[config.mk]
export PLATFORM = ihp-sg13g2
export DESIGN_NAME = dualcore_ram_arbiter
export DESIGN_NICKNAME = d
export VERILOG_FILES = /design/src/rtl/dualcore_ram_arbiter.sv
export SDC_FILE = /design/constraint.sdc
export NUM_CORES = 1
export LEC_CHECK = 0
export ABC_AREA = 1
export BUFFER_PORTS_ARGS = -buffer_cell sg13g2_buf_2
export CAP_MARGIN = 10
export CORE_MARGIN = 30
export CORE_UTILIZATION = 44
export CTS_CLUSTER_SIZE = 6
export DETAILED_ROUTE_END_ITERATION = 12
export HOLD_SLACK_MARGIN = 0.12
export PLACE_DENSITY = 0.8
export SLEW_MARGIN = 20
export SYNTH_ARGS = -nofsm -noshare
export SYNTH_HDL_FRONTEND = slang
export SYNTH_SLANG_ARGS = --single-unit
[constraint.sdc]
create_clock -name clk -period 1.05 [get_ports clk]
set_clock_uncertainty 0.15 [all_clocks]
set_input_delay 0.0525 -clock clk [delete_from_list [all_inputs] [get_ports clk]]
set_output_delay 0.0525 -clock clk [all_outputs]
set_load 0.005 [all_outputs]
[src/rtl/dualcore_ram_arbiter.sv]
// Shared single-port data RAM arbiter for the two pipeline cores.
// Optional contention counter enabled by defining ARB_CONFLICT_CNT_EN.
module dualcore_ram_arbiter #(
    parameter int ADDR_W        = 12,
    parameter int DATA_W        = 8,
    parameter int ACCESS_CYCLES = 1
) (
    input  logic              clk,
    input  logic              rst,
    input  logic              req0,
    input  logic              we0,
    input  logic [ADDR_W-1:0] addr0,
    input  logic [DATA_W-1:0] wdata0,
    input  logic              req1,
    input  logic              we1,
    input  logic [ADDR_W-1:0] addr1,
    input  logic [DATA_W-1:0] wdata1,
    output logic [ADDR_W-1:0] ram_addr,
    output logic [DATA_W-1:0] ram_wdata,
    output logic              ram_wen,
    input  logic [DATA_W-1:0] ram_rdata,
    output logic [DATA_W-1:0] rdata,
    output logic              done0,
    output logic              done1,
    output logic              stall0,
    output logic              stall1,
    output logic [15:0]       conflict_cnt
);

    typedef enum logic {
        IDLE,
        ACCESS
    } state_t;

    localparam logic [3:0] CNT_INIT = 4'(ACCESS_CYCLES - 1);

    state_t            state;
    state_t            state_n;
    logic              owner;
    logic              last_grant;
    logic [3:0]        cnt;
    logic [ADDR_W-1:0] addr_q;
    logic [DATA_W-1:0] wdata_q;
    logic              we_q;
    logic [DATA_W-1:0] rdata_q;
    logic              done0_q;
    logic              done1_q;
    logic              grant;
    logic              winner;

    // Arbitration in IDLE, single write strobe on the last ACCESS cycle
    always_comb begin
        state_n = state;
        grant   = 1'b0;
        winner  = 1'b0;
        ram_wen = 1'b0;
        unique case (state)
            IDLE: begin
                if (req0 || req1) begin
                    grant   = 1'b1;
                    winner  = (req0 && req1) ? ~last_grant : req1;
                    state_n = ACCESS;
                end
            end
            ACCESS: begin
                ram_wen = we_q && (cnt == 4'd0);
                if (cnt == 4'd0) begin
                    state_n = IDLE;
                end
            end
            default: state_n = IDLE;
        endcase
    end

    // State, latched request, access countdown, read capture and done pulses
    always_ff @(posedge clk) begin
        if (rst) begin
            state      <= IDLE;
            owner      <= 1'b0;
            last_grant <= 1'b1;
            cnt        <= 4'd0;
            addr_q     <= '0;
            wdata_q    <= '0;
            we_q       <= 1'b0;
            rdata_q    <= '0;
            done0_q    <= 1'b0;
            done1_q    <= 1'b0;
        end else begin
            state   <= state_n;
            done0_q <= 1'b0;
            done1_q <= 1'b0;
            if (grant) begin
                owner      <= winner;
                last_grant <= winner;
                addr_q     <= winner ? addr1 : addr0;
                wdata_q    <= winner ? wdata1 : wdata0;
                we_q       <= winner ? we1 : we0;
                cnt        <= CNT_INIT;
            end else if (state == ACCESS) begin
                if (cnt != 4'd0) begin
                    cnt <= cnt - 4'd1;
                end else begin
                    if (!we_q) begin
                        rdata_q <= ram_rdata;
                    end
                    if (owner) begin
                        done1_q <= 1'b1;
                    end else begin
                        done0_q <= 1'b1;
                    end
                end
            end
        end
    end

    assign ram_addr  = addr_q;
    assign ram_wdata = wdata_q;
    assign rdata     = rdata_q;
    assign done0     = done0_q;
    assign done1     = done1_q;
    assign stall0    = req0 & ~done0_q;
    assign stall1    = req1 & ~done1_q;

`ifdef ARB_CONFLICT_CNT_EN
    logic [15:0] conflict_q;

    // Count grants taken while both cores were requesting, saturating
    always_ff @(posedge clk) begin
        if (rst) begin
            conflict_q <= '0;
        end else if (grant && req0 && req1 && conflict_q != 16'hFFFF) begin
            conflict_q <= conflict_q + 16'd1;
        end
    end

    assign conflict_cnt = conflict_q;
`else
    assign conflict_cnt = '0;
`endif

endmodule

* Word level (Yosys, flattened, before mapping)
Cells that the tools add are included.
Word-level totals: memories 0, bits in read-only memories 0, output and inout bits 49, latch bits 0, bits in writable memories 0, logic and storage cells 42, bits in registers 38
Cells by class: add/sub/neg operators 1, shift operators 0, multiply operators 0, reductions and logical operators 9, bitwise logic cells 9, divide/modulo/power cells 0, $lt $le $gt $ge 0, mux-type cells 13, eq/ne operators 0
Operators with widths (count):
- $mux W12 | 1
- $mux W1 | 10
- $mux W8 | 1
- $not A1 Y1 | 7
- $logic_not A4 Y1 | 1
- $reduce_and A4 Y1 | 1
- $reduce_bool A4 Y1 | 1
- $reduce_or A4 Y1 | 1
- $sub A4 B1 Y4 const B | 1
- $and A1 B1 Y1 | 2
- $logic_and A1 B1 Y1 | 2
- $pmux W1 S2 | 1
- $reduce_and A2 Y1 | 1
- $reduce_or A2 Y1 | 1
- $logic_or A1 B1 Y1 | 1

* Depth between registers and ports, before layout
Gate-level depths: netlist (run 1).
depth after elaboration 5, depth in mapped cells 7, gate-level depth less buffers 6

* Worst setup path before layout (run 1)
Ideal clock, no wire load.
path kind flip-flop to flip-flop, from register state, to register cnt[2], stages on the path, launching flop included 6, setup slack 49 ps, period minus slack after synthesis 1001 ps, path buffers 1, arrival time 725 ps, data required time 774 ps, cells stage by stage dfrbpq_1 inv_1 o21ai_1 nand2_2 buf_4 nor3_2
On the way: word-level cells in the longest chain between the ends 2, elaborated cells on any way between the ends 3, those cells by class mux (1); reduce/logical (2)
Ends and longest elaborated chain:
- from (decl) | line 37 | state_t state;
- from (signal assigned) | line 89 | state <= state_n;
- $mux W1 | line 57 | unique case (state)
- $reduce_or A2 Y1 (no line)
- to (signal assigned) | line 101 | cnt <= cnt - 4'd1;
- to (decl) | line 41 | logic [3:0] cnt;
Several ways; a longest one is shown, not always the timed one. A chain may end at the register's enable or synchronous reset.

* Worst setup path after layout (run 1)
from register state, to register wdata_q[6], in the netlist ram_wdata[6]
On the way: word-level cells in the longest chain between the ends 2, elaborated cells on any way between the ends 3, those cells by class mux (3)
Ends and longest elaborated chain:
- $mux W1 | line 57
- $mux W8 | line 96 | wdata_q <= winner ? wdata1 : wdata0;
- to (signal assigned) | line 96
- to (decl) | line 43 | logic [DATA_W-1:0] wdata_q;
Several ways; a longest one is shown, not always the timed one.

==> results.sh, run 1 <==
export IMPL_status="complete, but fails checks"
export IMPL_violations="negative setup slack"
export IMPL_placementRows=24
export IMPL_top_usage_layer="Metal2"
export IMPL_ys_seq_area_frac=0.502
export IMPL_required_ns=0.98
export IMPL_wl_mm=10.9
export IMPL_metal3_usage=0.0956
export IMPL_cp_max_fo=4
export IMPL_finalMaxSlewViolations=0
export IMPL_drcViolationCount=0
export IMPL_place_ws_ns=-0.00621
export IMPL_finalSetupViolCount=9
export IMPL_r2r_slack_ns=-0.02
export IMPL_ir_drop_v=0.00444
export IMPL_r2r_cells=6
export IMPL_fin_crit_sh=1.02
export IMPL_crit_path_end_kind="register"
export IMPL_final_setup_tns_ns=-0.0664
export IMPL_syn_inst=251
export IMPL_internal_power_mw=2.82
export IMPL_clkLatencyLatePin_ns=0.22
export IMPL_start_kind="register"
export IMPL_min_period_ns=1.07
export IMPL_clk_pin_slew_ns=0.04
export IMPL_slew_headroom=0.918
export IMPL_drv_fanout=0
export IMPL_root_buffer="buf_4"
export IMPL_p_comb_frac=0.196
export IMPL_numPortBuffers=86
export IMPL_area_growth_pct=62.2
export IMPL_power_frac_clock=0.183
export IMPL_hold_depth=5
export IMPL_hp_start="req1"
export IMPL_ant_nets=0
export IMPL_ys_seq_elements=38
export IMPL_metal4_usage=0
export IMPL_grt_overflow_total=0
export IMPL_via_per_inst=4.74
export IMPL_r2r_start="state$_SDFF_PP0_"
export IMPL_power_switching_uw=644
export IMPL_drt_pass1_iter_count=4
export IMPL_hold_class="in -> reg"
export IMPL_p_seq_frac=0.621
export IMPL_netSwitchingFraction=0.186
export IMPL_avgSynthCellArea_sq_um=14.8
export IMPL_antenna_cells=0
export IMPL_grt_metal2_usage=0.164
export IMPL_ys_types=23
export IMPL_timing_final_ws_setup_ns=-0.0215
export IMPL_worst_r2r_endpoint="ram_wdata[6]$_SDFFE_PP0P_"
export IMPL_wire_per_inst_um=23.9
export IMPL_die_width_um=152
export IMPL_cts_buffers=9
export IMPL_finalNonFillerCells=457
export IMPL_core_sq_um=8270
export IMPL_cts_tree="built"
export IMPL_synth_area_sq_um=3710
export IMPL_whs_ns=0.0378
export IMPL_final_area_sq_um=6020
export IMPL_hold_end="owner$_SDFFE_PP0P_"
export IMPL_antenna_found_initial=0
export IMPL_power_density_nw_per_um2=575
export IMPL_clock_sinks=38
export IMPL_grt_max_degree=9
export IMPL_dp_cells=384
export IMPL_grt_util_all_layers=0.0629
export IMPL_htreeDepth=3
export IMPL_drive_gt1_frac=0.287
export IMPL_fin_nets=511
export IMPL_worst_pin_slew_ns=0.206
export IMPL_grt_pass1_vias=2201
export IMPL_taps=0
export IMPL_gp_congestion=0.552
export IMPL_dpl_hpwl_mm=8.13
export IMPL_die_h_um=152
export IMPL_via_count=2167
export IMPL_final_core_util=0.728
export IMPL_start_util=0.448
export IMPL_arrival_ns=1.00
export IMPL_power_mw=3.46
export IMPL_grt_pass1_wl_mm=16.0
export IMPL_placed_area_sq_um=4840
export IMPL_max_cap_violations=0
export IMPL_rsz0062_at_grt="yes"
export IMPL_p_leak_nw=195
export IMPL_synth_warnings=1
export IMPL_timing_hold_violations_final=0
export IMPL_dieArea_sq_um=23100
export IMPL_max_freq_ghz=0.933
export IMPL_ios=103
export IMPL_initialDrtViolationCount=94
export IMPL_clock_path_buffers=2
export IMPL_crit_type="reg -> reg"
-- critical path, stage by stage, from the launching register on --
cell	delay (ns)
dfrbpq_2	0.20
inv_1	0.05
o21ai_1	0.11
nor2_2	0.14
buf_1	0.14
nand3_1	0.09
o21ai_1	0.05
-- power by group through the flow --
stage	logic, mW	registers (mW)	clock network (mW)
2_1_floorplan	0.277	2.17	0
3_3_place_gp	0.493	2.17	0
3_5_place_dp	0.504	2.17	0
4_1_cts	0.647	2.15	0.661
5_1_grt	0.747	2.16	0.712
6_report	0.678	2.15	0.634
-- timing repair --
action,CTS,global route
hold buffers,52,1
pin swaps,2,3
setup buffers,8,2
endpoints found under the setup margin,8,35
gates resized for setup,13,13
endpoints found under the hold margin,34,25
-- area by class of cell --
type                    count  area (sq um)
tie cells                  54           392
multi-input cells         149          1450
repair buffers            172          1980
clock inverters             2          10.9
flip-flops and latches     38          1870
clock buffers               9           131
inverters                  33           185
fillers                   361          2250
-- flip-flops by register name, summed over array words and instances (netlist names) --
register,flops
ram_addr,12
ram_wdata,8
rdata,8
cnt,4
done0,1
done1,1
last_grant,1
owner,1
state,1
we_q,1
-- placed cells by master (no fill, tap or decap), drive strengths merged --
| cell type | Yosys | routed |
|---|---|---|
| a21oi | 4 | 4 |
| buf | 29 | 128 |
| nor2 | 7 | 7 |
| nand3b | 21 | 21 |
| xor2 | 1 | 1 |
| dlygate4sd3 | 0 | 53 |
| inv | 33 | 35 |
| nand3 | 31 | 31 |
| o21ai | 24 | 24 |
| nor3 | 2 | 2 |
| tiehi | 1 | 38 |
| nand2 | 18 | 18 |
| tielo | 1 | 16 |
| dfrbpq | 38 | 38 |
| nor2b | 10 | 10 |
| or2 | 1 | 1 |
| nand2b | 29 | 29 |
| and3 | 1 | 1 |
-- synth_stat cells (all sizes together) --
| master | n | area [sq um] |
|---|---|---|
| buf | 29 | 234 |
| dfrbpq | 38 | 1860 |
| tiehi | 1 | 7.26 |
| nand2b | 29 | 263 |
| o21ai | 24 | 218 |
| nand2 | 18 | 138 |
| nor2 | 7 | 61.7 |
| or2 | 1 | 9.07 |
| nor2b | 10 | 94.3 |
| xor2 | 1 | 14.5 |
| inv | 33 | 180 |
| and3 | 1 | 12.7 |
| nor3 | 2 | 25.4 |
| a21oi | 4 | 36.3 |
| nand3b | 21 | 267 |
| nand3 | 31 | 281 |
| tielo | 1 | 7.26 |
-- how the worst max path moves through the flow --
stage | start | to | slack, ns
final | state$_SDFF_PP0_ | ram_wdata[6]$_SDFFE_PP0P_ | -0.02
after global routing | state$_SDFF_PP0_ | ram_addr[3]$_SDFFE_PP0P_ | -0.08
after CTS | state$_SDFF_PP0_ | ram_wen | -0.008
after detailed placement | state$_SDFF_PP0_ | ram_addr[8]$_SDFFE_PP0P_ | -0.006
after global placement | req0 | cnt[2]$_SDFFE_PP0P_ | 0.03
after floorplan | state$_SDFF_PP0_ | cnt[2]$_SDFFE_PP0P_ | 0.05
-- per-layer routing --
| metal | vias to the layer above | wire length, um |
|---|---|---|
| Metal5 | - | 0 |
| Metal4 | 0 | 349 |
| Metal3 | 76 | 4450 |
| Metal2 | 921 | 6130 |
| Metal1 | 1170 | - |
-- kinds of logic after synthesis --
kind of cell,synth area share
flip-flops,0.502
other,0.00391
buffers and inverters,0.111
AND/OR/NAND/NOR,0.311
XOR/XNOR,0.00391
AO/OA/AOI/OAI,0.0685
Power figures use the tool's default switching activity.
==> run 2, diff against run 1 <==
--- a/config.mk
+++ b/config.mk
@@ -16,2 +16,3 @@
 export PLACE_DENSITY = 0.8
+export RECOVER_POWER = 100
 export SLEW_MARGIN = 20
==> constraint.sdc (replaced) <==
create_clock -name clk -period 1.05 [get_ports clk]
set_clock_uncertainty 0.15 [all_clocks]
set_input_delay 0.1575 -clock clk [delete_from_list [all_inputs] [get_ports clk]]
set_output_delay 0.1575 -clock clk [all_outputs]
set_load 0.005 [all_outputs]
==> run 2 against run 1 <==
Effect of this change:
- the run still ends with negative setup slack unresolved
- flip-flop and latch count is the same
- first-iteration DRC count grew 62%
- worst hold slack gained 0.10 ns
- sequential share of layout area shrank 0.62 points
- sequential power is essentially flat
- critical path depth grew 2
- combinational power grew 5.5%
- final area grew 2.0%
- register-to-register slack lost 0.13 ns
- fmax shrank 11%
- critical endpoint is now ram_wdata[0]$_SDFFE_PP0P_
- largest cell class unchanged
==> results.sh, run 2 (synthesized netlist as in run 1, its figures left out) <==
export IMPL_violations="negative setup slack"
export IMPL_grt_overflow_total=0
export IMPL_cp_slowest_cell="dfrbpq_2"
export IMPL_max_stage_delay_ns=0.19
export IMPL_top_usage_layer="Metal2"
export IMPL_area_growth_pct=65.6
export IMPL_final_area_sq_um=6140
export IMPL_dp_cells=393
export IMPL_grt_pass1_vias=2262
export IMPL_drt_pass1_iter_count=4
export IMPL_grt_util_all_layers=0.0650
export IMPL_status="complete, but fails checks"
export IMPL_htreeDepth=3
export IMPL_final_fill_count=366
export IMPL_clkLatencyLatePin_ns=0.22
export IMPL_initialDrtViolationCount=152
export IMPL_cts_tree="built"
export IMPL_clock_path_buffers=2
export IMPL_grt_pass1_wl_mm=16.5
export IMPL_cp_cell_sequence="buf_1, inv_2, o21ai_1, nor2_2, buf_8, buf_16, nand3_1, o21ai_1"
export IMPL_crit_path_end_kind="register"
export IMPL_clock_sinks=38
export IMPL_taps=0
export IMPL_numPortBuffers=86
export IMPL_metal3_usage=0.0903
export IMPL_max_freq_ghz=0.835
export IMPL_fin_nets=523
export IMPL_antenna_found_initial=0
export IMPL_start_util=0.448
export IMPL_hold_class="reg -> reg"
export IMPL_via_per_inst=4.86
export IMPL_drv_fanout=0
export IMPL_root_buffer="buf_4"
export IMPL_final_cell_mix="62 x buf_2, 58 x buf_1, 52 x dlygate4sd3_1"
export IMPL_crit_top_cell="o21ai_1"
export IMPL_max_cap_violations=0
export IMPL_grt_max_degree=9
export IMPL_gp_congestion=0.548
export IMPL_arrival_ns=1.12
export IMPL_die_width_um=152
export IMPL_dpl_hpwl_mm=8.33
export IMPL_dieArea_sq_um=23100
export IMPL_finalNonFillerCells=469
export IMPL_timing_final_ws_setup_ns=-0.148
export IMPL_via_count=2281
export IMPL_ff_latch_area_sq_um=1870
export IMPL_fin_crit_sh=1.14
export IMPL_timing_hold_violations_final=0
export IMPL_final_common_cell="buf_2"
export IMPL_ir_drop_v=0.00600
export IMPL_drcViolationCount=0
export IMPL_start_kind="register"
export IMPL_power_mw=3.50
export IMPL_largest_reg_flops=12
export IMPL_antenna_cells=0
export IMPL_rsz0062_at_grt="yes"
export IMPL_crit_type="reg -> reg"
export IMPL_worst_pin_slew_ns=0.243
export IMPL_ant_nets=0
export IMPL_power_density_nw_per_um2=570
export IMPL_core_sq_um=8270
export IMPL_slew_headroom=0.903
export IMPL_finalSetupViolCount=23
export IMPL_place_ws_ns=-0.0802
export IMPL_wl_mm=11.8
export IMPL_grt_metal2_usage=0.178
export IMPL_placed_area_sq_um=4960
export IMPL_cts_buffers=9
export IMPL_required_ns=0.97
export IMPL_final_core_util=0.743
export IMPL_die_h_um=152
export IMPL_placementRows=24
export IMPL_wire_per_inst_um=25.2
export IMPL_cp_max_fo=5
export IMPL_metal4_usage=0.00231
export IMPL_finalMaxSlewViolations=0
export IMPL_ios=103
export IMPL_clk_pin_slew_ns=0.04
export IMPL_p_leak_nw=186
export IMPL_drive_gt1_frac=0.224
export IMPL_min_period_ns=1.20
export IMPL_multi_input_area_sq_um=1460
run 2: cell count changes in the layout (fill, tap and decap cells not counted), moves of 2 or more:
cell and change:
buf_1 +41, buf_2 -31, buf_4 -3, inv_2 +2, buf_8 +5
run 2: final timing paths:
path / start / to / slack, ns / depth (start not counted)
setup / recovery: state$_SDFF_PP0_ / ram_wdata[0]$_SDFFE_PP0P_ / -0.15 / 8
hold / removal: owner$_SDFFE_PP0P_ / done0$_SDFF_PP0_ / 0.14 / 1
setup reg to reg: state$_SDFF_PP0_ / ram_wdata[0]$_SDFFE_PP0P_ / -0.15 / 8
hold reg to reg: owner$_SDFFE_PP0P_ / done0$_SDFF_PP0_ / 0.14 / 1
run 2: per-layer routing:
layer | share of wire | vias up | routed length [um]
Metal5 | 0 | - | 0
Metal4 | 0.047 | 0 | 551
Metal3 | 0.38 | 89 | 4490
Metal2 | 0.57 | 995 | 6760
Metal1 | - | 1197 | -
run 2: area by class of cell:
type                    count  area share
clock buffers               9      0.0213
clock inverters             2     0.00177
inverters                  33      0.0298
multi-input cells         149       0.237
flip-flops and latches     38       0.304
tie cells                  54      0.0638
repair buffers            184       0.342
run 2: repair_timing:
item,CTS,global route
setup buffers,9,4
pin swaps,1,2
gates resized for setup,10,19
endpoints found under the setup margin,29,34
hold endpoints to repair,34,0
hold buffers,52,0
run 2: power breakdown:
group / internal, mW / switching [mW]
Combinational: 0.400 / 0.315
Clock: 0.319 / 0.317
Sequential: 2.11 / 0.0388
run 2: worst max-delay path: cells and delay by family, from the launching register on:
kind                   cells  cell delay [ns]
AND/OR/NAND/NOR            2             0.23
AO/OA/AOI/OAI              2             0.22
buffers and inverters      4             0.27
flip-flops                 1             0.19
run 2: per-stage QoR:
| step | TNS, ns | hold slack [ns] |
|---|---|---|
| 4_1_cts | -0.649 | 0.102 |
| 5_1_grt | -2.98 | 0.154 |
| 6_report | -0.987 | 0.139 |
| 3_5_place_dp | -1.49 | 0.122 |
| 3_3_place_gp | -0.912 | 0.117 |
| 2_1_floorplan | 0 | 0.0602 |
==> run 3, diff against run 2 <==
- CORE_UTILIZATION: 44 -> 40
- PLACE_DENSITY: 0.8 -> 0.74
==> run 3 against run 2 <==
Effect of this change:
- the run still ends with negative setup slack unresolved
- flip-flop and latch count unchanged
- setup slack improved by 0.080 ns
- die area is 6.0% higher
- largest power group unchanged
==> results.sh, run 3 (synthesized netlist as in run 1, its figures left out) <==
export IMPL_status="complete, but fails checks"
export IMPL_violations="negative setup slack"
export IMPL_area_growth_pct=66.4
export IMPL_initialDrtViolationCount=108
export IMPL_r2r_cells=6
export IMPL_cts_buffers=9
export IMPL_hold_end="done0$_SDFF_PP0_"
export IMPL_crit_type="reg -> reg"
export IMPL_ios=103
export IMPL_antenna_cells=0
export IMPL_wire_per_inst_um=23.4
export IMPL_drv_fanout=0
export IMPL_crit_path_end_kind="register"
export IMPL_die_width_um=156
export IMPL_die_h_um=156
export IMPL_slew_headroom=0.914
export IMPL_p_comb_frac=0.204
export IMPL_placementRows=25
export IMPL_power_frac_clock=0.181
export IMPL_grt_util_all_layers=0.0622
export IMPL_finalSetupViolCount=30
export IMPL_cts_tree="built"
export IMPL_final_common_cell="buf_2"
export IMPL_required_ns=0.99
export IMPL_dpl_hpwl_mm=8.01
export IMPL_via_count=2196
export IMPL_netSwitchingFraction=0.185
export IMPL_core_sq_um=9070
export IMPL_fin_crit_sh=1.06
export IMPL_taps=0
export IMPL_wl_metal4_um=628
export IMPL_final_cell_mix="60 x buf_2, 56 x buf_1, 52 x dlygate4sd3_1"
export IMPL_htreeDepth=3
export IMPL_route_metal3_wl_mm=4.43
export IMPL_start_kind="register"
export IMPL_largest_reg_flops=12
export IMPL_power_mw=3.49
export IMPL_place_ws_ns=-0.0304
export IMPL_internal_power_mw=2.84
export IMPL_root_buffer="buf_4"
export IMPL_wl_metal2_mm=5.88
export IMPL_grt_overflow_total=0
export IMPL_grt_max_degree=9
export IMPL_max_cap_violations=0
export IMPL_clk_pin_slew_ns=0.04
export IMPL_clkLatencyLatePin_ns=0.22
export IMPL_r2r_slack_ns=-0.07
export IMPL_dieArea_sq_um=24400
export IMPL_clock_sinks=38
export IMPL_drcViolationCount=0
export IMPL_worst_pin_slew_ns=0.216
export IMPL_power_switching_uw=647
export IMPL_wl_mm=10.9
export IMPL_max_freq_ghz=0.895
export IMPL_drive_gt1_frac=0.222
export IMPL_hp_start="owner$_SDFFE_PP0P_"
export IMPL_finalMaxSlewViolations=0
export IMPL_timing_final_ws_setup_ns=-0.0674
export IMPL_cp_max_fo=5
export IMPL_fin_nets=522
export IMPL_via_per_inst=4.69
export IMPL_drt_pass1_iter_count=4
export IMPL_p_leak_nw=227
export IMPL_ant_nets=0
export IMPL_grt_pass1_wl_mm=16.3
export IMPL_start_util=0.409
export IMPL_hold_depth=1
export IMPL_p_seq_frac=0.615
export IMPL_gp_congestion=0.564
export IMPL_highest_layer="Metal4"
export IMPL_timing_hold_violations_final=0
export IMPL_ir_drop_v=0.00569
export IMPL_hold_class="reg -> reg"
export IMPL_arrival_ns=1.06
export IMPL_min_period_ns=1.12
export IMPL_final_fill_count=465
export IMPL_rsz0062_at_grt="yes"
export IMPL_r2r_start="state$_SDFF_PP0_"
export IMPL_clock_path_buffers=2
export IMPL_worst_r2r_endpoint="we_q$_SDFFE_PP0P_"
export IMPL_antenna_found_initial=0
export IMPL_numPortBuffers=86
export IMPL_grt_pass1_vias=2386
export IMPL_power_density_nw_per_um2=565
## run 3: changes by cell type in the layout (fill, tap and decap cells not counted)
cell | before | now
a21oi_1 | 2 | 3
a21oi_2 | 2 | 1
buf_1 | 58 | 56
buf_2 | 62 | 60
buf_8 | 7 | 10
dfrbpq_1 | 34 | 35
dfrbpq_2 | 4 | 3
nand2_1 | 14 | 13
nand2_2 | 4 | 5
nor2b_1 | 6 | 7
nor2b_2 | 4 | 3
## run 3: worst max path at each step
stage,start,endpoint,slack (ns),depth (start not counted)
floorplan,state$_SDFF_PP0_,cnt[2]$_SDFFE_PP0P_,0.05,5
global placement,req1,ram_wdata[0]$_SDFFE_PP0P_,-0.03,9
detailed placement,req1,we_q$_SDFFE_PP0P_,-0.03,9
CTS,cnt[1]$_SDFFE_PP0P_,ram_wen,-0.05,6
global route,state$_SDFF_PP0_,ram_addr[4]$_SDFFE_PP0P_,-0.14,6
finish,state$_SDFF_PP0_,we_q$_SDFFE_PP0P_,-0.07,6
## run 3: metal layers
layer | GRT usage | vias to the layer above
Metal3 | 0.0915 | 64
Metal4 | 0.00580 | 0
Metal2 | 0.160 | 931
Metal5 | 0 | -
Metal1 | - | 1201
## run 3: power by group through the flow
stage | clock network, mW | logic [mW] | registers (mW)
finish | 0.631 | 0.713 | 2.14
global route | 0.698 | 0.789 | 2.15
CTS | 0.652 | 0.710 | 2.15
detailed placement | 0 | 0.547 | 2.17
global placement | 0 | 0.538 | 2.16
floorplan | 0 | 0.277 | 2.17
## run 3: layout make-up
| cell class | count | area [sq um] | area share |
|---|---|---|---|
| Clock buffer | 9 | 131 | 0.0212 |
| Sequential cell | 38 | 1870 | 0.302 |
| Timing Repair Buffer | 183 | 2140 | 0.346 |
| Multi-Input combinational cell | 149 | 1450 | 0.235 |
| Inverter | 33 | 183 | 0.0297 |
| Clock inverter | 2 | 10.9 | 0.00176 |
| Tie cell | 54 | 392 | 0.0635 |
## run 3: through the flow
step | TNS [ns] | util | hold slack [ns] | cells | cell area, sq um
floorplan | 0 | - | 0.0602 | 303 | 4090
global placement | -0.362 | 0.552 | 0.112 | 395 | 5010
detailed placement | -0.395 | 0.552 | 0.111 | 395 | 5010
CTS | -0.461 | 0.683 | 0.116 | 470 | 6190
global route | -3.41 | 0.681 | 0.142 | 468 | 6170
finish | -1.16 | 0.681 | 0.121 | 468 | 6170
## run 3: what timing repair did
| item | CTS | global route |
|---|---|---|
| hold buffers | 52 | 0 |
| resized for setup | 19 | 9 |
| pin swaps | 18 | 6 |
| gates cloned | 0 | 0 |
| setup buffers | 12 | 1 |
| endpoints found under the hold margin | 34 | 0 |
| setup endpoints to repair | 21 | 37 |
## run 3: worst max-delay path, stage by stage, from the launching register on
cell and delay [ns]:
dfrbpq_2 0.20, inv_2 0.04, o21ai_1 0.11, nor2_2 0.19
buf_2 0.15, nand3_1 0.10, o21ai_1 0.05
